--- src/rtl/alu_pkg.sv ---
// Shared definitions for the execute-stage controller and the ALU it feeds:
// opcodes, flag bit positions, flag mask and the controller FSM encoding.
package alu_pkg;

    localparam int DATA_W = 8;

    // 4-bit ALU opcodes
    localparam logic [3:0] OP_AND    = 4'd0;
    localparam logic [3:0] OP_OR     = 4'd1;
    localparam logic [3:0] OP_XOR    = 4'd2;
    localparam logic [3:0] OP_NOT    = 4'd3;
    localparam logic [3:0] OP_ADD    = 4'd4;
    localparam logic [3:0] OP_SUB    = 4'd5;
    localparam logic [3:0] OP_NEG    = 4'd6;
    localparam logic [3:0] OP_INC    = 4'd7;
    localparam logic [3:0] OP_DEC    = 4'd8;
    localparam logic [3:0] OP_SHL    = 4'd9;
    localparam logic [3:0] OP_SHR    = 4'd10;
    localparam logic [3:0] OP_MIRROR = 4'd11;

    // Flag bit indices in the ALU flag byte
    localparam int FLAG_CARRY     = 0;
    localparam int FLAG_AUX_CARRY = 1;
    localparam int FLAG_ZERO      = 2;
    localparam int FLAG_SIGN      = 3;
    localparam int FLAG_PARITY    = 4;
    localparam int FLAG_OVERFLOW  = 5;

    // Bits [7:6] of the captured flags always read 0
    localparam logic [7:0] FLAG_MASK = 8'h3F;

    typedef enum logic [1:0] {
        ST_IDLE  = 2'd0,
        ST_FETCH = 2'd1,
        ST_EXEC  = 2'd2,
        ST_WB    = 2'd3
    } exec_state_e;

endpackage

--- src/rtl/alu_regfile.sv ---
// General-purpose register file for the execute controller.
// Ports: clk_i/rst_i (async high), we_i/waddr_i/wdata_i single write port,
// three combinational reads: ra1_i->rd1_o, ra2_i->rd2_o, ra3_i->rd3_o.
module alu_regfile
    import alu_pkg::*;
#(
    parameter int REG_COUNT = 4,
    parameter int ADDR_W    = 2
) (
    input  logic              clk_i,
    input  logic              rst_i,
    input  logic              we_i,
    input  logic [ADDR_W-1:0] waddr_i,
    input  logic [DATA_W-1:0] wdata_i,
    input  logic [ADDR_W-1:0] ra1_i,
    output logic [DATA_W-1:0] rd1_o,
    input  logic [ADDR_W-1:0] ra2_i,
    output logic [DATA_W-1:0] rd2_o,
    input  logic [ADDR_W-1:0] ra3_i,
    output logic [DATA_W-1:0] rd3_o
);

    logic [DATA_W-1:0] mem_q [REG_COUNT];

    always_ff @(posedge clk_i or posedge rst_i) begin
        if (rst_i) begin
            for (int i = 0; i < REG_COUNT; i++) begin
                mem_q[i] <= '0;
            end
        end else if (we_i) begin
            mem_q[waddr_i] <= wdata_i;
        end
    end

    assign rd1_o = mem_q[ra1_i];
    assign rd2_o = mem_q[ra2_i];
    assign rd3_o = mem_q[ra3_i];

endmodule

--- src/rtl/alu_exec_ctrl.sv ---
// Execute-stage controller: fetches operands into registered ALU inputs,
// captures the ALU result/flags and writes the result back to the regfile.
// Ports: clk_i, rst_i (async high); issue: start_i, op_i, rd_i, rs1_i, rs2_i,
// imm_en_i, imm_i, no_wb_i; preload: ld_en_i, ld_addr_i, ld_data_i;
// debug: rd_addr_i -> rd_data_o; status: busy_o, done_o;
// ALU side: alu_a_o, alu_b_o, alu_op_o out, alu_c_i, alu_flags_i in;
// last capture: result_o, flags_o.
module alu_exec_ctrl
    import alu_pkg::*;
#(
    parameter int REG_COUNT = 4,
    parameter int ADDR_W    = 2
) (
    input  logic              clk_i,
    input  logic              rst_i,
    input  logic              start_i,
    input  logic [3:0]        op_i,
    input  logic [ADDR_W-1:0] rd_i,
    input  logic [ADDR_W-1:0] rs1_i,
    input  logic [ADDR_W-1:0] rs2_i,
    input  logic              imm_en_i,
    input  logic [7:0]        imm_i,
    input  logic              no_wb_i,
    input  logic              ld_en_i,
    input  logic [ADDR_W-1:0] ld_addr_i,
    input  logic [7:0]        ld_data_i,
    input  logic [ADDR_W-1:0] rd_addr_i,
    output logic [7:0]        rd_data_o,
    output logic              busy_o,
    output logic              done_o,
    output logic [7:0]        alu_a_o,
    output logic [7:0]        alu_b_o,
    output logic [3:0]        alu_op_o,
    input  logic [7:0]        alu_c_i,
    input  logic [7:0]        alu_flags_i,
    output logic [7:0]        result_o,
    output logic [7:0]        flags_o
);

    exec_state_e state_q, state_d;

    // Instruction fields latched at issue
    logic [3:0]        op_q;
    logic [ADDR_W-1:0] rd_q;
    logic [ADDR_W-1:0] rs1_q;
    logic [ADDR_W-1:0] rs2_q;
    logic              imm_en_q;
    logic [7:0]        imm_q;
    logic              no_wb_q;

    logic [7:0] alu_a_q;
    logic [7:0] alu_b_q;
    logic [3:0] alu_op_q;
    logic [7:0] result_q;
    logic [7:0] flags_q;

    logic              rf_we;
    logic [ADDR_W-1:0] rf_waddr;
    logic [7:0]        rf_wdata;
    logic [7:0]        rs1_data;
    logic [7:0]        rs2_data;

    alu_regfile #(
        .REG_COUNT (REG_COUNT),
        .ADDR_W    (ADDR_W)
    ) u_regfile (
        .clk_i   (clk_i),
        .rst_i   (rst_i),
        .we_i    (rf_we),
        .waddr_i (rf_waddr),
        .wdata_i (rf_wdata),
        .ra1_i   (rs1_q),
        .rd1_o   (rs1_data),
        .ra2_i   (rs2_q),
        .rd2_o   (rs2_data),
        .ra3_i   (rd_addr_i),
        .rd3_o   (rd_data_o)
    );

    // State register
    always_ff @(posedge clk_i or posedge rst_i) begin
        if (rst_i) begin
            state_q <= ST_IDLE;
        end else begin
            state_q <= state_d;
        end
    end

    // Next-state logic
    always_comb begin
        state_d = state_q;
        unique case (state_q)
            ST_IDLE:  if (start_i) state_d = ST_FETCH;
            ST_FETCH: state_d = ST_EXEC;
            ST_EXEC:  state_d = ST_WB;
            ST_WB:    state_d = ST_IDLE;
        endcase
    end

    // Outputs and write-port arbitration: preload owns the port in IDLE,
    // write-back owns it in WB, so the two can never collide.
    always_comb begin
        busy_o   = 1'b0;
        done_o   = 1'b0;
        rf_we    = 1'b0;
        rf_waddr = ld_addr_i;
        rf_wdata = ld_data_i;
        unique case (state_q)
            ST_IDLE: begin
                rf_we = ld_en_i;
            end
            ST_FETCH, ST_EXEC: begin
                busy_o = 1'b1;
            end
            ST_WB: begin
                busy_o   = 1'b1;
                done_o   = 1'b1;
                rf_we    = ~no_wb_q;
                rf_waddr = rd_q;
                rf_wdata = result_q;
            end
        endcase
    end

    // Datapath registers
    always_ff @(posedge clk_i or posedge rst_i) begin
        if (rst_i) begin
            op_q     <= '0;
            rd_q     <= '0;
            rs1_q    <= '0;
            rs2_q    <= '0;
            imm_en_q <= 1'b0;
            imm_q    <= '0;
            no_wb_q  <= 1'b0;
            alu_a_q  <= '0;
            alu_b_q  <= '0;
            alu_op_q <= '0;
            result_q <= '0;
            flags_q  <= '0;
        end else begin
            if (state_q == ST_IDLE && start_i) begin
                op_q     <= op_i;
                rd_q     <= rd_i;
                rs1_q    <= rs1_i;
                rs2_q    <= rs2_i;
                imm_en_q <= imm_en_i;
                imm_q    <= imm_i;
                no_wb_q  <= no_wb_i;
            end
            // A same-cycle preload has already landed, so FETCH sees it
            if (state_q == ST_FETCH) begin
                alu_a_q  <= rs1_data;
                alu_b_q  <= imm_en_q ? imm_q : rs2_data;
                alu_op_q <= op_q;
            end
            if (state_q == ST_EXEC) begin
                result_q <= alu_c_i;
                flags_q  <= alu_flags_i & FLAG_MASK;
            end
        end
    end

    assign alu_a_o  = alu_a_q;
    assign alu_b_o  = alu_b_q;
    assign alu_op_o = alu_op_q;
    assign result_o = result_q;
    assign flags_o  = flags_q;

endmodule

--- config.mk ---
export PLATFORM = asap7
export DESIGN_NAME = alu_exec_ctrl
export DESIGN_NICKNAME = d
export VERILOG_FILES = /design/src/rtl/alu_pkg.sv /design/src/rtl/alu_regfile.sv /design/src/rtl/alu_exec_ctrl.sv
export SDC_FILE = /design/constraint.sdc
export NUM_CORES = 1
export LEC_CHECK = 0
export ABC_AREA = 1
export CAP_MARGIN = 5
export CORE_MARGIN = 1.2
export CORE_UTILIZATION = 60
export CORNER = BC
export CTS_CLUSTER_SIZE = 10
export DETAILED_ROUTE_END_ITERATION = 6
export DONT_BUFFER_PORTS = 1
export PLACE_DENSITY = 0.82
export SETUP_SLACK_MARGIN = 50.0
export SYNTH_ARGS = -nofsm -noshare
export SYNTH_HDL_FRONTEND = slang
export SYNTH_SLANG_ARGS = --single-unit
export TNS_END_PERCENT = 30
--- constraint.sdc ---
# times in ps, capacitances in fF
create_clock -name clk_i -period 260 [get_ports clk_i]
set_input_delay 26 -clock clk_i [delete_from_list [all_inputs] [get_ports clk_i]]
set_output_delay 26 -clock clk_i [all_outputs]
set_load 5 [all_outputs]
--- asap7_excerpts/config.mk ---
# Excerpt of asap7/config.mk
# A value set with ?= is a default, which the design's own settings replace.
export DONT_USE_CELLS          = *x1p*_ASAP7* *xp*_ASAP7*
export DONT_USE_CELLS          += SDF* ICG*
export MIN_ROUTING_LAYER       ?= M2
export MIN_CLK_ROUTING_LAYER   ?= M4
export MAX_ROUTING_LAYER       ?= M7
--- asap7_excerpts/tech.lef ---
# Excerpt of asap7/lef/asap7_tech_1x_201209.lef
LAYER M1
  TYPE ROUTING ;
  DIRECTION VERTICAL ;
  PITCH 0.036 ;
  WIDTH 0.018 ;
END M1
LAYER M2
  TYPE ROUTING ;
  DIRECTION HORIZONTAL ;
  WIDTH 0.018 ;
  PITCH 0.045 0.036 ;
END M2
LAYER M3
  TYPE ROUTING ;
  DIRECTION VERTICAL ;
  PITCH 0.036 ;
  WIDTH 0.018 ;
END M3
LAYER M4
  TYPE ROUTING ;
  DIRECTION HORIZONTAL ;
  PITCH 0.048 ;
  WIDTH 0.024 ;
END M4
LAYER M5
  TYPE ROUTING ;
  DIRECTION VERTICAL ;
  PITCH 0.048 ;
  WIDTH 0.024 ;
END M5
LAYER M6
  TYPE ROUTING ;
  DIRECTION HORIZONTAL ;
  PITCH 0.064 ;
  WIDTH 0.032 ;
END M6
LAYER M7
  TYPE ROUTING ;
  DIRECTION VERTICAL ;
  PITCH 0.064 ;
  WIDTH 0.032 ;
  TYPE ROUTING ;
  DIRECTION VERTICAL ;
END M7
# Excerpt of asap7/lef/asap7sc7p5t_28_R_1x_220121a.lef
SITE asap7sc7p5t
  CLASS CORE ;
  SIZE 0.054 BY 0.270 ;
END asap7sc7p5t
--- asap7_excerpts/setRC.tcl ---
# Excerpt of asap7/setRC.tcl
# Resistance in kohm and capacitance in fF, per um of wire. Final timing uses extracted values instead.
set_layer_rc -layer M2 -resistance 4.62311E-02 -capacitance 1.84542E-01
set_layer_rc -layer M3 -resistance 3.63251E-02 -capacitance 1.53955E-01
set_layer_rc -layer M4 -resistance 2.03083E-02 -capacitance 1.89434E-01
set_layer_rc -layer M5 -resistance 1.93005E-02 -capacitance 1.71593E-01
set_layer_rc -layer M6 -resistance 1.18619E-02 -capacitance 1.76146E-01
set_layer_rc -layer M7 -resistance 1.25311E-02 -capacitance 1.47030E-01
set_wire_rc -signal -resistance 3.23151E-02 -capacitance 1.73323E-01
set_wire_rc -clock -resistance 5.13971E-02 -capacitance 1.44549E-01
--- asap7_excerpts/cells.lib ---
/* Parts of the Liberty data used for synthesis and timing (excerpt, values as in the source).
   Cells: for some kinds of gate, the type with the most instances after synthesis (run 1). Some
   cells of the worst setup path after synthesis (run 1) are included. Delay tables are given for
   some arcs of that path, cut to the rows and columns near its slews and loads. All files have the
   units and conditions of the first. Other cells, attributes and tables are omitted. */
/* asap7/lib/NLDM/asap7sc7p5t_AO_RVT_FF_nldm_211120.lib.gz */
library (asap7sc7p5t_AO_RVT_FF_nldm_211120) {
  delay_model : table_lookup;
  capacitive_load_unit (1,ff);
  leakage_power_unit : "1pW";
  time_unit : "1ps";
  voltage_unit : "1V";
  input_threshold_pct_fall : 50;
  input_threshold_pct_rise : 50;
  nom_temperature : 0;
  nom_voltage : 0.77;
  output_threshold_pct_fall : 50;
  output_threshold_pct_rise : 50;
  slew_lower_threshold_pct_fall : 10;
  slew_lower_threshold_pct_rise : 10;
  slew_upper_threshold_pct_fall : 90;
  slew_upper_threshold_pct_rise : 90;
  operating_conditions (PVT_0P77V_0C) {
    process : 1;
    temperature : 0;
    voltage : 0.77;
  }
  cell (AO21x1_ASAP7_75t_R) {
    area : 0.08748;
    leakage_power () {
      value : 82.0151;
    }
    pin (Y) {
      direction : output;
      function : "(A1 * A2) + (B)";
    }
    pin (A1) {
      direction : input;
      capacitance : 0.620008;
    }
    pin (A2) {
      direction : input;
      capacitance : 0.634173;
    }
    pin (B) {
      direction : input;
      capacitance : 0.634463;
    }
  }
}
/* asap7/lib/NLDM/asap7sc7p5t_INVBUF_RVT_FF_nldm_220122.lib.gz */
library (asap7sc7p5t_INVBUF_RVT_FF_nldm_211120) {
  lu_table_template (delay_template_7x7_x1) {
    variable_1 : input_net_transition;
    variable_2 : total_output_net_capacitance;
  }
  cell (BUFx4f_ASAP7_75t_R) {
    area : 0.11664;
    pin (Y) {
      direction : output;
      function : "A";
      timing () {
        related_pin : "A";
        timing_sense : positive_unate;
        timing_type : combinational;
        cell_rise (delay_template_7x7_x1) {
          index_1 ("10, 20");
          index_2 ("5.76, 11.52");
          values ( \
            "16.171, 20.2855", \
            "18.815, 22.9114" \
          );
        }
      }
    }
    pin (A) {
      direction : input;
      capacitance : 1.08995;
    }
  }
  cell (INVx1_ASAP7_75t_R) {
    area : 0.04374;
    leakage_power () {
      value : 32.6162;
    }
    pin (Y) {
      direction : output;
      function : "!A";
    }
    pin (A) {
      direction : input;
      capacitance : 0.683716;
    }
  }
}
/* asap7/lib/NLDM/asap7sc7p5t_OA_RVT_FF_nldm_211120.lib.gz */
library (asap7sc7p5t_OA_RVT_FF_nldm_211120) {
  lu_table_template (delay_template_7x7_x1) {
    variable_1 : input_net_transition;
    variable_2 : total_output_net_capacitance;
  }
  cell (OAI21x1_ASAP7_75t_R) {
    area : 0.11664;
    pin (Y) {
      direction : output;
      function : "(!A1 * !A2) + (!B)";
      timing () {
        related_pin : "A2";
        timing_sense : negative_unate;
        timing_type : combinational;
        cell_fall (delay_template_7x7_x1) {
          index_1 ("5, 10, 20, 40, 80");
          index_2 ("0.72, 1.44, 2.88, 5.76, 11.52");
          values ( \
            "6.1407, 7.62529, 10.5357, 16.291, 27.7669", \
            "7.03989, 8.62288, 11.5487, 17.3292, 28.7951", \
            "8.36556, 10.1542, 13.3661, 19.3591, 30.8321", \
            "10.1684, 12.3779, 16.1787, 22.8269, 34.9538", \
            "12.2802, 15.118, 19.957, 28.0669, 41.8763" \
          );
        }
      }
    }
    pin (A1) {
      direction : input;
      capacitance : 1.23921;
    }
    pin (A2) {
      direction : input;
      capacitance : 1.07892;
    }
    pin (B) {
      direction : input;
      capacitance : 1.37889;
    }
  }
}
/* asap7/lib/NLDM/asap7sc7p5t_SIMPLE_RVT_FF_nldm_211120.lib.gz */
library (asap7sc7p5t_SIMPLE_RVT_FF_nldm_250407) {
  lu_table_template (delay_template_7x7) {
    variable_1 : input_net_transition;
    variable_2 : total_output_net_capacitance;
  }
  cell (NAND2x2_ASAP7_75t_R) {
    area : 0.1458;
    pin (Y) {
      direction : output;
      function : "(!A) + (!B)";
      timing () {
        related_pin : "A";
        timing_sense : negative_unate;
        timing_type : combinational;
        cell_rise (delay_template_7x7) {
          index_1 ("20, 40, 80");
          index_2 ("5.76, 11.52");
          values ( \
            "18.7669, 26.515", \
            "24.8643, 33.517", \
            "33.5988, 44.9362" \
          );
        }
      }
    }
    pin (A) {
      direction : input;
      capacitance : 2.09909;
    }
    pin (B) {
      direction : input;
      capacitance : 2.22176;
    }
  }
  cell (NOR2x2_ASAP7_75t_R) {
    area : 0.1458;
    pin (Y) {
      direction : output;
      function : "(!A * !B)";
      timing () {
        related_pin : "B";
        timing_sense : negative_unate;
        timing_type : combinational;
        cell_fall (delay_template_7x7) {
          index_1 ("10, 20");
          index_2 ("2.88, 5.76");
          values ( \
            "9.18673, 12.7118", \
            "11.553, 15.7468" \
          );
        }
      }
    }
    pin (A) {
      direction : input;
      capacitance : 2.10831;
    }
    pin (B) {
      direction : input;
      capacitance : 2.22658;
    }
  }
}
/* asap7/lib/NLDM/asap7sc7p5t_SEQ_RVT_FF_nldm_220123.lib */
library (asap7sc7p5t_SEQ_RVT_FF_nldm_220123) {
  lu_table_template (delay_template_7x7) {
    variable_1 : input_net_transition;
    variable_2 : total_output_net_capacitance;
  }
  cell (DFFASRHQNx1_ASAP7_75t_R) {
    area : 0.37908;
    leakage_power () {
      value : 190.671;
    }
    pin (QN) {
      direction : output;
      function : "IQN";
      timing () {
        related_pin : "CLK";
        timing_sense : non_unate;
        timing_type : rising_edge;
        cell_rise (delay_template_7x7) {
          index_1 ("5, 10, 20");
          index_2 ("0.72, 1.44");
          values ( \
            "36.9439, 40.4758", \
            "38.459, 42.001", \
            "41.1668, 44.7092" \
          );
        }
      }
    }
    pin (CLK) {
      direction : input;
      capacitance : 0.503152;
    }
    pin (D) {
      direction : input;
      capacitance : 0.623429;
    }
    pin (RESETN) {
      direction : input;
      capacitance : 0.802909;
    }
    pin (SETN) {
      direction : input;
      capacitance : 1.16446;
    }
    ff (IQN,IQNN) {
      clear : "!SETN";
      clocked_on : "CLK";
      next_state : "!D";
      preset : "!RESETN";
    }
  }
}
**Yosys cells after proc, flatten, opt, wreduce, memory -nomap -nowiden**

Cells that the tools add are included.

- Input bits: 52
- Latch bits: 0
- Memories kept: 0
- ROM bits: 0
- Register bits: 88
- Logic and storage cells: 55
- Bits in writable memories: 0
- Output and inout port bits: 46

- Equal/unequal tests: 4
- Magnitude comparators: 5
- $mul: 0
- Bitwise operators: 5
- Shifts and indexed selects: 0
- Reductions and logical operators: 4
- $add $sub $neg: 0
- Muxes and demuxes: 20
- Divide/modulo/power cells: 0

Operators by type and width:

| cell | count |
|---|---|
| $mux 8 | 9 |
| $bmux 8 s2 | 3 |
| $bwmux 32 | 1 |
| $demux 8 s2 | 1 |
| $ge 3x3->1 const B | 4 |
| $not 2->3 | 4 |
| $pmux 2 s4 | 1 |
| $eq 2x2->1 const B | 2 |
| $mux 2 | 2 |
| $lt 3x1->1 const B | 1 |
| $reduce_or 3->1 | 1 |
| $eq 2x1->1 const B | 1 |
| $logic_and 1x1->1 | 2 |
| $logic_not 2->1 | 1 |
| $mux 1 | 2 |
| $ne 2x2->1 const B | 1 |
| $pmux 1 s2 | 1 |
| $not 1->1 | 1 |

**Longest topological paths before layout**

Gate-level depths: netlist (run 1).

- Depth in word-level cells: 8
- Depth in mapped cells: 8
- Gate-level depth less buffers: 6

**Modules after synthesis**

A second synthesis (run 1) with hierarchy kept.

- Cell total of the unflattened synthesis: 688
- Area, all modules: 88.996 um^2

Modules (own cells, without submodules):

| module | area an instance (um^2) | instances | seq. area each (um^2) | cells each |
|---|---|---|---|---|
| alu_exec_ctrl | 44.571 | 1 | 21.228 | 331 |
| alu_regfile | 44.425 | 1 | 12.131 | 357 |

**Worst setup path before layout (run 1)**

OpenSTA, ideal clock, no wires.

- Path kind: reg-to-reg
- From: register state_q[0]
- To: register u_regfile.mem_q[0] (netlist name)
- Path slack: 72.6 ps
- Setup time: 15.0 ps
- Path buffers: 2
- Required time: 245.0 ps
- Clock period less this slack: 187.4 ps
- Stages on the path, launching flop included: 9
- Arrival time: 172.4 ps
- Cells stage by stage: DFFASRHQNx1 -> BUFx4f -> NOR2x2 -> INVx1 -> OAI21x1 -> NAND2x2 -> BUFx3 -> OAI21x1 -> NAND2x1

- Cells in the longest elaborated chain, start to end: 8
- Elaborated cells on any way between the ends: 12
- Classes of those cells: 2 x order compare; 1 x eq/ne; 6 x mux; 1 x bitwise; 2 x reduce/logical

Ends and longest elaborated chain:

| what | line | source |
|---|---|---|
| start, declared | alu_exec_ctrl.sv:40 | `exec_state_e state_q, state_d;` |
| start signal, assigned | alu_exec_ctrl.sv:85 | `state_q <= state_d;` |
| $eq 2x2->1 | alu_exec_ctrl.sv:108 | `unique case (state_q)` |
| $mux 2 | alu_exec_ctrl.sv:108 |  |
| $not 2->3 (implied by the code) | alu_regfile.sv:31 | `mem_q[waddr_i] <= wdata_i;` |
| $ge 3x3->1 (implied by the code) / $lt 3x1->1 (equally long branches) | alu_regfile.sv:31 |  |
| $logic_and 1x1->1 (implied by the code) | alu_regfile.sv:31 |  |
| $mux 8 (implied by the code) | alu_regfile.sv:31 |  |
| $demux 8 s2 | alu_regfile.sv:31 |  |
| $bwmux 32 | alu_regfile.sv:31 |  |
| end signal, assigned by index | alu_regfile.sv:31 |  |
| end, declared | alu_regfile.sv:23 | `logic [DATA_W-1:0] mem_q [REG_COUNT];` |

Parallel ways exist; a longest one is shown, timed or not.
A chain may end at the register's enable or synchronous reset.

**Worst setup path in the final report (run 1)**

- From: register state_q[1]
- To: register u_regfile.mem_q[23] (netlist name)

The elaborated chain is that of the path after synthesis.

**Use of the excerpt's cells after synthesis (run 1)**

Cells by type:

| library cell | count | area of all instances (um^2) |
|---|---|---|
| AO21x1 | 95 | 8.311 |
| DFFASRHQNx1 | 88 | 33.359 |
| INVx1 | 80 | 3.499 |
| OAI21x1 | 62 | 7.232 |
| NAND2x2 | 5 | 0.729 |
| NOR2x2 | 5 | 0.729 |
| BUFx4f | 1 | 0.117 |
| other types (14) | 238 | 24.319 |
| total | 574 | 78.295 |

**Worst setup path after synthesis (run 1), arc by arc**

OpenSTA, ideal clock, no wires.

- Path kind: reg-to-reg
- Clock arrival at the launching flip-flop: 0.0 ps

Arc by arc:

| library cell | timing arc | edge in and out | input transition (ps) | fanout | load (fF) | cell delay (ps) | output arrival (ps) |
|---|---|---|---|---|---|---|---|
| DFFASRHQNx1 | CLK->QN | rise->rise | 0.0 | 1 | 1.09 | 37.2 | 37.2 |
| BUFx4f | A->Y | rise->rise | 16.0 | 7 | 7.97 | 19.3 | 56.6 |
| NOR2x2 | B->Y | rise->fall | 15.2 | 4 | 4.17 | 12.2 | 68.7 |
| INVx1 | A->Y | fall->rise | 15.6 | 2 | 2.16 | 12.4 | 81.1 |
| OAI21x1 | A2->Y | rise->fall | 16.6 | 3 | 6.37 | 19.9 | 101.0 |
| NAND2x2 | A->Y | fall->rise | 33.7 | 7 | 7.16 | 25.0 | 126.0 |
| BUFx3 | A->Y | rise->rise | 31.4 | 10 | 10.78 | 27.1 | 153.1 |
| OAI21x1 | A2->Y | rise->fall | 24.9 | 1 | 1.05 | 9.7 | 162.7 |
| NAND2x1 | A->Y | fall->rise | 11.9 | 1 | 0.62 | 9.7 | 172.4 |

- Arrival time: 172.4 ps
- Required time: 245.0 ps
- Path slack: 72.6 ps

==> results of run 1 <==
## state kept, by name (all words and copies together), names as in the netlist
register and flops:
rs2_q 2, op_q 4, rd_q 2, alu_a_o 8, alu_op_o 4, alu_b_o 8
u_regfile.mem_q 32, result_o 8, no_wb_q 1, imm_en_q 1, imm_q 8, flags_o 6
rs1_q 2, state_q 2
## stage by stage
stage | cell area (um^2) | hold slack (ps) | std cells | utilization [%] | worst slack (ps)
detailed placement | 82.99 | 31.05 | 721 | 66.11 | 46.67
CTS | 91.10 | 0.09339 | 823 | 72.57 | 49.64
floorplan | 82.14 | 30.45 | 662 | - | 72.61
global placement | 82.99 | 31.02 | 721 | 66.11 | 50.25
finish | 91.68 | 3.253 | 826 | 73.03 | 54.00
global route | 91.68 | 1.121 | 826 | 73.03 | 47.01
## repair_timing
action | CTS | global route
gates resized for setup | 5 | 7
hold buffers | 86 | 2
endpoints found under the hold margin | 65 | 2
pin swaps | 0 | 1
endpoints found under the setup margin | 30 | 58
setup buffers | 0 | 1
## worst min-delay path: stages
cell,delay [ps]
NOR2x1,6
AOI21x1,13
NAND3x1,14
NAND2x1,6
## routing by layer
layer  part of all wire, %  track usage [%]  wire (um)
M6                       0                0          0
M3                      51            22.64        876
M7                       0                0          0
M4                      12            3.119        198
M5                     4.8            4.266         82
M2                      32            23.94        557
## final cells by class
cell class                 count  area, um^2
tie                           90       3.937
timing repair buffer         103       8.106
clock inverter                 5      0.4374
tap                           82       2.391
clock buffer                  11       1.327
inverter                      81       3.601
sequential                    88       33.36
multi-input combinational    366       38.52
fill                         580       33.85
## cells by family after synthesis
| group | after synthesis | synth area share (%) |
|---|---|---|
| buffers and inverters | 118 | 8.324 |
| and+or+nand+nor | 145 | 20.02 |
| DFF | 88 | 42.61 |
| other | 2 | 0.1117 |
| AOI/OAI and AO/OA | 221 | 28.94 |
## power groups by stage
stage	sequential, uW	clock, uW	combinational [uW]
2_1_floorplan	1070	0	1800
3_3_place_gp	1120	0	1880
3_5_place_dp	1130	0	1900
4_1_cts	1110	327	1970
5_1_grt	1130	343	2080
6_report	1120	325	2000
## layout by cell type, fill, tap and decap left out
cell | netlist | final
INVx5 | 0 | 2
BUFx2 | 29 | 88
BUFx12 | 0 | 1
INVx3 | 0 | 2
NOR2x2 | 5 | 5
AOI22x1 | 8 | 8
INVx4 | 0 | 1
NOR2x1 | 22 | 22
NAND2x2 | 5 | 5
INVx2 | 1 | 4
BUFx3 | 5 | 8
NAND2x1 | 60 | 60
AOI21x1 | 16 | 16
AND3x1 | 19 | 19
BUFx4 | 0 | 9
BUFx8 | 0 | 1
BUFx4f | 1 | 1
DFFASRHQNx1 | 88 | 88
AO21x1 | 95 | 95
NAND3x1 | 33 | 32
TIEHIx1 | 1 | 88
AND2x4 | 0 | 1
NAND3x2 | 0 | 1
OAI21x1 | 62 | 62
TIELOx1 | 1 | 2
OA21x2 | 40 | 40
BUFx6f | 2 | 6
INVx1 | 80 | 77
## worst max-delay path by stage
stage | start | end | slack [ps] | cells past startpoint
floorplan | state_q[0]$_DFFE_PP0P_ | u_regfile.mem_q[0]$_DFFE_PP0P_ | 73 | 8
global placement | state_q[0]$_DFFE_PP0P_ | imm_q[7]$_DFFE_PP0P_ | 50 | 6
detailed placement | state_q[0]$_DFFE_PP0P_ | imm_q[1]$_DFFE_PP0P_ | 47 | 6
CTS | state_q[0]$_DFFE_PP0P_ | busy_o | 50 | 3
global route | state_q[1]$_DFFE_PP0P_ | u_regfile.mem_q[26]$_DFFE_PP0P_ | 47 | 6
finish | state_q[1]$_DFFE_PP0P_ | u_regfile.mem_q[23]$_DFFE_PP0P_ | 54 | 6
==> flow_summary.toml, run 1 <==
[power_and_ir_drop]
switchingPower_uw = 1718
power_frac_clock_pct = 9.4
ir_drop_mv = 11.62
p_int_uw = 1723
p_total_uw = 3441
power.density_cell_area_nw_per_um2 = 37540
power.share.switching_pct = 49.94
p_comb_share_pct = 58.1
p_leak_uw = 0.04146
pwr-share-seq_pct = 32.4

[synthesis]
syn_avg_cell_area_um2 = 0.1364
synth_common_cells = "AO21x1 (95), DFFASRHQNx1 (88), INVx1 (80)"
synth_top_cell_area_share_pct = 42.61
synth.distinct_cells = 21
synth_largest_area_cell = "DFFASRHQNx1"
syn_inst = 574
yosysMostFrequentCell = "AO21x1"
async_flop_share_pct = 100.0
ys.flop_type = "DFFASRHQNx1"
synth_seq_area_share_pct = 42.61
ys_warn_count = 1
synth-seq-cells = 88
synth_area_um2 = 78.30
ys_top_cells_by_area = "DFFASRHQNx1 (43%), AO21x1 (11%), OAI21x1 (9.2%)"

[worst_setup_path]
crit_fanout = 16
r2r_start = "state_q[1]$_DFFE_PP0P_"
critPathTopFamily = "simple AND/OR/NAND/NOR gates"
start_kind = "flip-flop"
cp_data_arrival_time_ps = 241
max_stage_delay_ps = 54
cp-end-kind = "flip-flop"
r2r_setup_slack_ps = 54
path_buf_inv = 1
crit_chain = "BUFx4f > OAI21x1 > NAND2x1 > NAND2x2 > OAI21x1 > NAND2x1"
crit_required_ps = 295
cp_slowest_cell = "DFFASRHQNx1"
rr_endpoint = "u_regfile.mem_q[23]$_DFFE_PP0P_"
critPathKind = "reg2reg"
r2r_cells = 6

[drt]
viasPerCell = 7.023
first_iter_violations = 128
wl_per_cell_um = 2.075
final_antenna_net_count = 0
drt_first_pass_iters = 4
drc = 0
vias = 5801
drt_wl_total_um = 1714

[sta]
finalCriticalPeriod_ps = 206.0
skew_ps = 3.921
drv_slew = 0
min_period_over_period_pct = 79.23
setup_tns_ps = 0
hold_violations = 0
tightest_slew_ps = 132.1
rsz0062_at_grt = "true"
setup_viol = 0
relSlewSlack_pct = 58.73
fmax_ghz = 4.854

[floorplanning]
num_rows = 41
die_w_um = 13.82
die_area_um2 = 191.1
die_h_um = 13.82
num_io_pins = 98
core_area_um2 = 125.5
start_util_pct = 62.37

[clocking]
clk_latency_ps = 50
clockBufferDepth = 2
clk_pin_slew_ps = 21
numCtsBuffers = 9
cts_tree = "built"
cts_root_buffer = "BUFx4"
numClockSinks = 88
cts_max_level = 3

[place]
buffer_ports.inserted = 0
detailed_place_hpwl_um = 1186
routabilityCongestion = 0.5869

[worst_hold_path]
holdPathStages = 4
holdPathEnd = "u_regfile.mem_q[25]$_DFFE_PP0P_"
hold_start = "ld_data_i[1]"
min_path_type = "in2reg"

[global_route]
grt_max_degree = 36
grt_pass1_wl_um = 2730
grt-ovfl-total = 0
grt_pass1_vias = 5362
grtUsageTotal_pct = 11.00

[status]
status = "finished, final reports clean"

[flow_run]
cap_viol_max_count = 0

[finish]
drive_gt1_share_pct = 23.52
area_delta_synth_final_pct = 17.09
nNetsFinal = 791
diodes = 0
Note: power is estimated with default switching activity, not from simulation.
==> run 2, diff against run 1 <==
Settings changed: CORE_UTILIZATION 60 to 58, PLACE_DENSITY 0.82 to 0.83.
Clock period 260 ps to 185 ps, I/O delays scaled along.
==> flow_summary.toml, run 2 (synthesis gave the netlist of run 1 again) <==
[sta]
skew_ps = 5.990
hold_ws_ps = 0.05432
tightest_slew_ps = 92.67
setup_ws_ps = -17.39
rsz0062_at_grt = "true"
relSlewSlack_pct = 71.04
drv_slew = 0
min_period_over_period_pct = 109.4
fmax_ghz = 4.941
setup_viol = 33
finalCriticalPeriod_ps = 202.4
hold_violations = 0

[worst_setup_path]
path_buf_inv = 4
crit_required_ps = 221
startpoint = "state_q[0]$_DFFE_PP0P_"
critPathTopFamily = "buffers and inverters"
critPathMostFrequentCell = "BUFx3"
crit_chain = "BUFx3 > NOR2x2 > BUFx6f > BUFx12f > BUFx3 > AOI21x1 > NAND3x1 > NAND2x1"
r2r_start = "state_q[0]$_DFFE_PP0P_"
critPathKind = "reg2reg"
max_stage_delay_ps = 53
crit_fanout = 7
start_kind = "flip-flop"
cp_slowest_cell = "DFFASRHQNx1"
cp_data_arrival_time_ps = 238
cp-end-kind = "flip-flop"

[place]
placed_area_um2 = 85.41
detailed_place_hpwl_um = 1243
buffer_ports.inserted = 0
routabilityCongestion = 0.5750
placed_cells = 737

[finish]
largest_register = "u_regfile.mem_q"
area_delta_synth_final_pct = 31.99
largest_register_ffs = 32
postLayoutCellArea_um2 = 103.3
utilization_pct = 78.86
final_cell_mix = "BUFx2 (111), AO21x1 (94), DFFASRHQNx1 (88), TIEHIx1 (88), OAI21x1 (62)"
stdcell_count = 909
final_common_cell = "BUFx2"
diodes = 0
drive_gt1_share_pct = 38.30
nNetsFinal = 872

[drt]
viasPerCell = 7.125
m3_length_um = 1147
wl_per_cell_um = 2.328
wl_m2_um = 616
drt_first_pass_iters = 4
final_antenna_net_count = 0
drc = 0
first_iter_violations = 135
vias = 6477
highest_layer = "M5"
drt_wl_total_um = 2116
dr_wl_m4_um = 270

[clocking]
cts_max_level = 3
cts_tree = "built"
numClockSinks = 88
cts_root_buffer = "BUFx4"
clk_latency_ps = 52
clk_pin_slew_ps = 23
clockBufferDepth = 2
numCtsBuffers = 9

[global_route]
grt_max_degree = 33
grt_pass1_wl_um = 3063
grtUsageTotal_pct = 12.36
grt-ovfl-total = 0
grt_pass1_vias = 5958

[power_and_ir_drop]
p_total_uw = 5562
power.density_cell_area_nw_per_um2 = 53820
ir_drop_mv = 14.79
p_leak_uw = 0.05224

[worst_hold_path]
hold_start = "rs1_i[1]"
min_path_type = "in2reg"

[status]
status = "finished with violations"
violations = "setup timing"

[floorplanning]
num_rows = 42
die_w_um = 14.02
num_io_pins = 98
die_h_um = 14.02
die_area_um2 = 196.5
start_util_pct = 59.75
core_area_um2 = 131.0

[flow_run]
cap_viol_max_count = 0
[run 2: stage by stage]
step | setup slack [ps] | setup TNS [ps]
2_1_floorplan | 3.808 | 0
3_3_place_gp | 3.710 | 0
3_5_place_dp | -1.031 | -4.739
4_1_cts | -5.214 | -84.41
5_1_grt | -18.74 | -483.7
6_report | -17.39 | -410.3
[run 2: power breakdown]
group	leakage, uW	switching, uW	internal (uW)
registers	0.0102	352	1230
clock network	0.00130	291	167
logic	0.0407	2080	1440
[run 2: final timing paths]
kind	endpoint	slack [ps]	depth (start not counted)
max in group asynchronous	u_regfile.mem_q[11]$_DFFE_PP0P_	131	5
setup / recovery	u_regfile.mem_q[14]$_DFFE_PP0P_	-17	8
min in group asynchronous	flags_o[0]$_DFFE_PP0P_	12	5
hold / removal	rs1_q[1]$_DFFE_PP0P_	0.05	4
hold reg to reg	alu_a_o[2]$_DFFE_PP0P_	42	1
setup reg to reg	u_regfile.mem_q[14]$_DFFE_PP0P_	-17	8
[run 2: worst reg2reg max path: cells and delay by family (launching register included)]
kind / cells / stage delay (ps)
compound gates: 1 / 23
buf+inv: 4 / 73
flops: 1 / 53
simple gates: 3 / 40
[run 2: per-layer routing]
| layer | track usage, % | up-vias |
|---|---|---|
| M6 | 0 | 0 |
| M7 | 0 | - |
| M2 | 25.29 | 3481 |
| M4 | 3.482 | 81 |
| M3 | 27.39 | 627 |
| M1 | - | 2288 |
| M5 | 3.851 | 0 |
[run 2: cell type report]
type	count	area, um^2
clock inverters	6	1.006
clock buffers	10	1.094
repair buffers	184	17.04
flip-flops and latches	88	33.36
fillers	476	27.70
well taps	84	2.449
tie cells	90	3.937
multi-input cells	366	40.33
inverters	81	4.126
[run 2: timing repair]
action	4_1_cts	5_1_grt
resized for setup	66	20
pin swaps	63	58
hold endpoints to repair	89	6
endpoints found under the setup margin	124	130
setup buffers	27	18
hold buffers	107	3
gates cloned	1	0
==> run 3, diff against run 2 <==
Settings changed: CORE_UTILIZATION 58 to 59, CTS_BUF_LIST set to BUFx2_ASAP7_75t_R BUFx4_ASAP7_75t_R BUFx8_ASAP7_75t_R, PLACE_DENSITY 0.83 to 0.84.
==> flow_summary.toml, run 3 (synthesis gave the netlist of run 1 again) <==
[drt]
wl_per_cell_um = 2.274
dr_wl_m4_um = 244
vias = 6387
drc = 0
first_iter_violations = 183
drt_first_pass_iters = 6
wl_m2_um = 609
viasPerCell = 7.081
drt_wl_total_um = 2051
m3_length_um = 1109
final_antenna_net_count = 0

[finish]
utilization_pct = 78.67
final_common_cell = "BUFx2"
diodes = 0
stdcell_count = 902
nNetsFinal = 865
drive_gt1_share_pct = 38.02
largest_register = "u_regfile.mem_q"
final_cell_mix = "BUFx2 (112), AO21x1 (94), DFFASRHQNx1 (88), TIEHIx1 (88), OAI21x1 (62)"
nFillCells = 467
largest_register_ffs = 32
area_delta_synth_final_pct = 30.45

[worst_hold_path]
holdPathStages = 4
min_path_type = "in2reg"
holdPathEnd = "result_o[1]$_DFFE_PP0P_"
hold_start = "alu_c_i[1]"

[clocking]
numCtsBuffers = 9
clockBufferDepth = 2
clk_pin_slew_ps = 24
numClockSinks = 88
clk_latency_ps = 51
cts_max_level = 3
cts_tree = "built"
cts_root_buffer = "BUFx4"

[floorplanning]
die_area_um2 = 193.7
num_io_pins = 98
core_area_um2 = 129.8
num_rows = 42
die_h_um = 13.92
die_w_um = 13.92
start_util_pct = 60.31

[sta]
relSlewSlack_pct = 75.39
hold_violations = 0
tightest_slew_ps = 78.76
setup_tns_ps = -271.7
skew_ps = 4.786
finalCriticalPeriod_ps = 199.8
fmax_ghz = 5.004
min_period_over_period_pct = 108.0
drv_slew = 0
rsz0062_at_grt = "true"
setup_ws_ps = -14.85
setup_viol = 32
hold_ws_ps = 1.188

[worst_setup_path]
start_kind = "flip-flop"
r2r_cells = 8
cp_data_arrival_time_ps = 235
critPathMostFrequentCell = "NOR2x2"
crit_fanout = 8
cp-end-kind = "flip-flop"
rr_endpoint = "u_regfile.mem_q[24]$_DFFE_PP0P_"
r2r_start = "state_q[0]$_DFFE_PP0P_"
r2r_setup_slack_ps = -15
max_stage_delay_ps = 50
path_buf_inv = 3
critPathKind = "reg2reg"
crit_chain = "BUFx3 > NOR2x2 > INVx2 > OAI21x1 > BUFx6f > NOR2x2 > NAND3x1 > NAND2x1"
crit_required_ps = 220
critPathTopFamily = "simple AND/OR/NAND/NOR gates"
cp_slowest_cell = "DFFASRHQNx1"
startpoint = "state_q[0]$_DFFE_PP0P_"

[status]
status = "finished with violations"
violations = "setup timing"

[global_route]
grt-ovfl-total = 0
grt_pass1_wl_um = 2948
grt_pass1_vias = 5836
grt_max_degree = 37
grtUsageTotal_pct = 11.95

[place]
detailed_place_hpwl_um = 1228
placed_cells = 736
routabilityCongestion = 0.5727
buffer_ports.inserted = 0

[flow_run]
cap_viol_max_count = 0

[power_and_ir_drop]
power.density_cell_area_nw_per_um2 = 53350
p_leak_uw = 0.05182
ir_drop_mv = 15.80
p_total_uw = 5449
## run 3: cell types whose count changed in the layout (fill, tap and decap cells not counted), moves of 4 or more
cell	previous run	this run
BUFx3	45	36
BUFx6f	19	23
NOR2x2	13	9
INVx1	50	42
NOR2x1	14	18
INVx2	28	37
## run 3: power breakdown
part | total, uW | leakage (uW) | internal, uW | switching [uW]
clock network | 418 | 0.00112 | 145 | 273
logic | 3450 | 0.0405 | 1390 | 2060
registers | 1580 | 0.0102 | 1230 | 351
total | 5450 | 0.0518 | 2770 | 2680
## run 3: area by class of cell
type / instances / area, um^2 / share of cell area [%]
well taps: 84 / 2.449 / 2.398
clock buffers: 10 / 0.9914 / 0.9707
multi-input cells: 366 / 39.98 / 39.14
tie cells: 90 / 3.937 / 3.854
inverters: 81 / 4.257 / 4.168
flip-flops and latches: 88 / 33.36 / 32.66
repair buffers: 177 / 16.43 / 16.09
clock inverters: 6 / 0.7290 / 0.7138
## run 3: repair_timing
action | CTS | global route
hold buffers | 108 | 2
setup buffers | 18 | 19
cloned | 3 | 0
gates resized for setup | 66 | 34
pin swaps | 39 | 58
endpoints found under the hold margin | 81 | 5
setup endpoints to repair | 122 | 131
## run 3: worst max path at each step
stage | to | slack (ps) | cells after the start
finish | u_regfile.mem_q[24]$_DFFE_PP0P_ | -15 | 8
global route | u_regfile.mem_q[24]$_DFFE_PP0P_ | -17 | 8
CTS | u_regfile.mem_q[28]$_DFFE_PP0P_ | -2 | 8
detailed placement | u_regfile.mem_q[28]$_DFFE_PP0P_ | 0.6 | 7
global placement | u_regfile.mem_q[19]$_DFFE_PP0P_ | 4 | 7
floorplan | u_regfile.mem_q[16]$_DFFE_PP0P_ | 4 | 8
## run 3: worst min-delay path, stage by stage
cell,delay [ps]
BUFx2,10
BUFx2,12
AND3x1,11
AO21x1,12
## run 3: stage by stage
step / setup slack, ps / area (um^2)
6_report: -14.85 / 102.1
5_1_grt: -17.15 / 102.1
4_1_cts: -2.071 / 98.85
3_5_place_dp: 0.6416 / 85.09
3_3_place_gp: 3.808 / 85.09
2_1_floorplan: 3.808 / 82.84
## run 3: layer usage
metal / GRT usage [%] / vias up / part of all wire [%]
M1: - / 2274 / -
M2: 24.34 / 3447 / 30
M3: 26.30 / 589 / 54
M4: 3.311 / 77 / 12
M5: 4.145 / 0 / 4.3
M6: 0 / 0 / 0
M7: 0 / - / 0
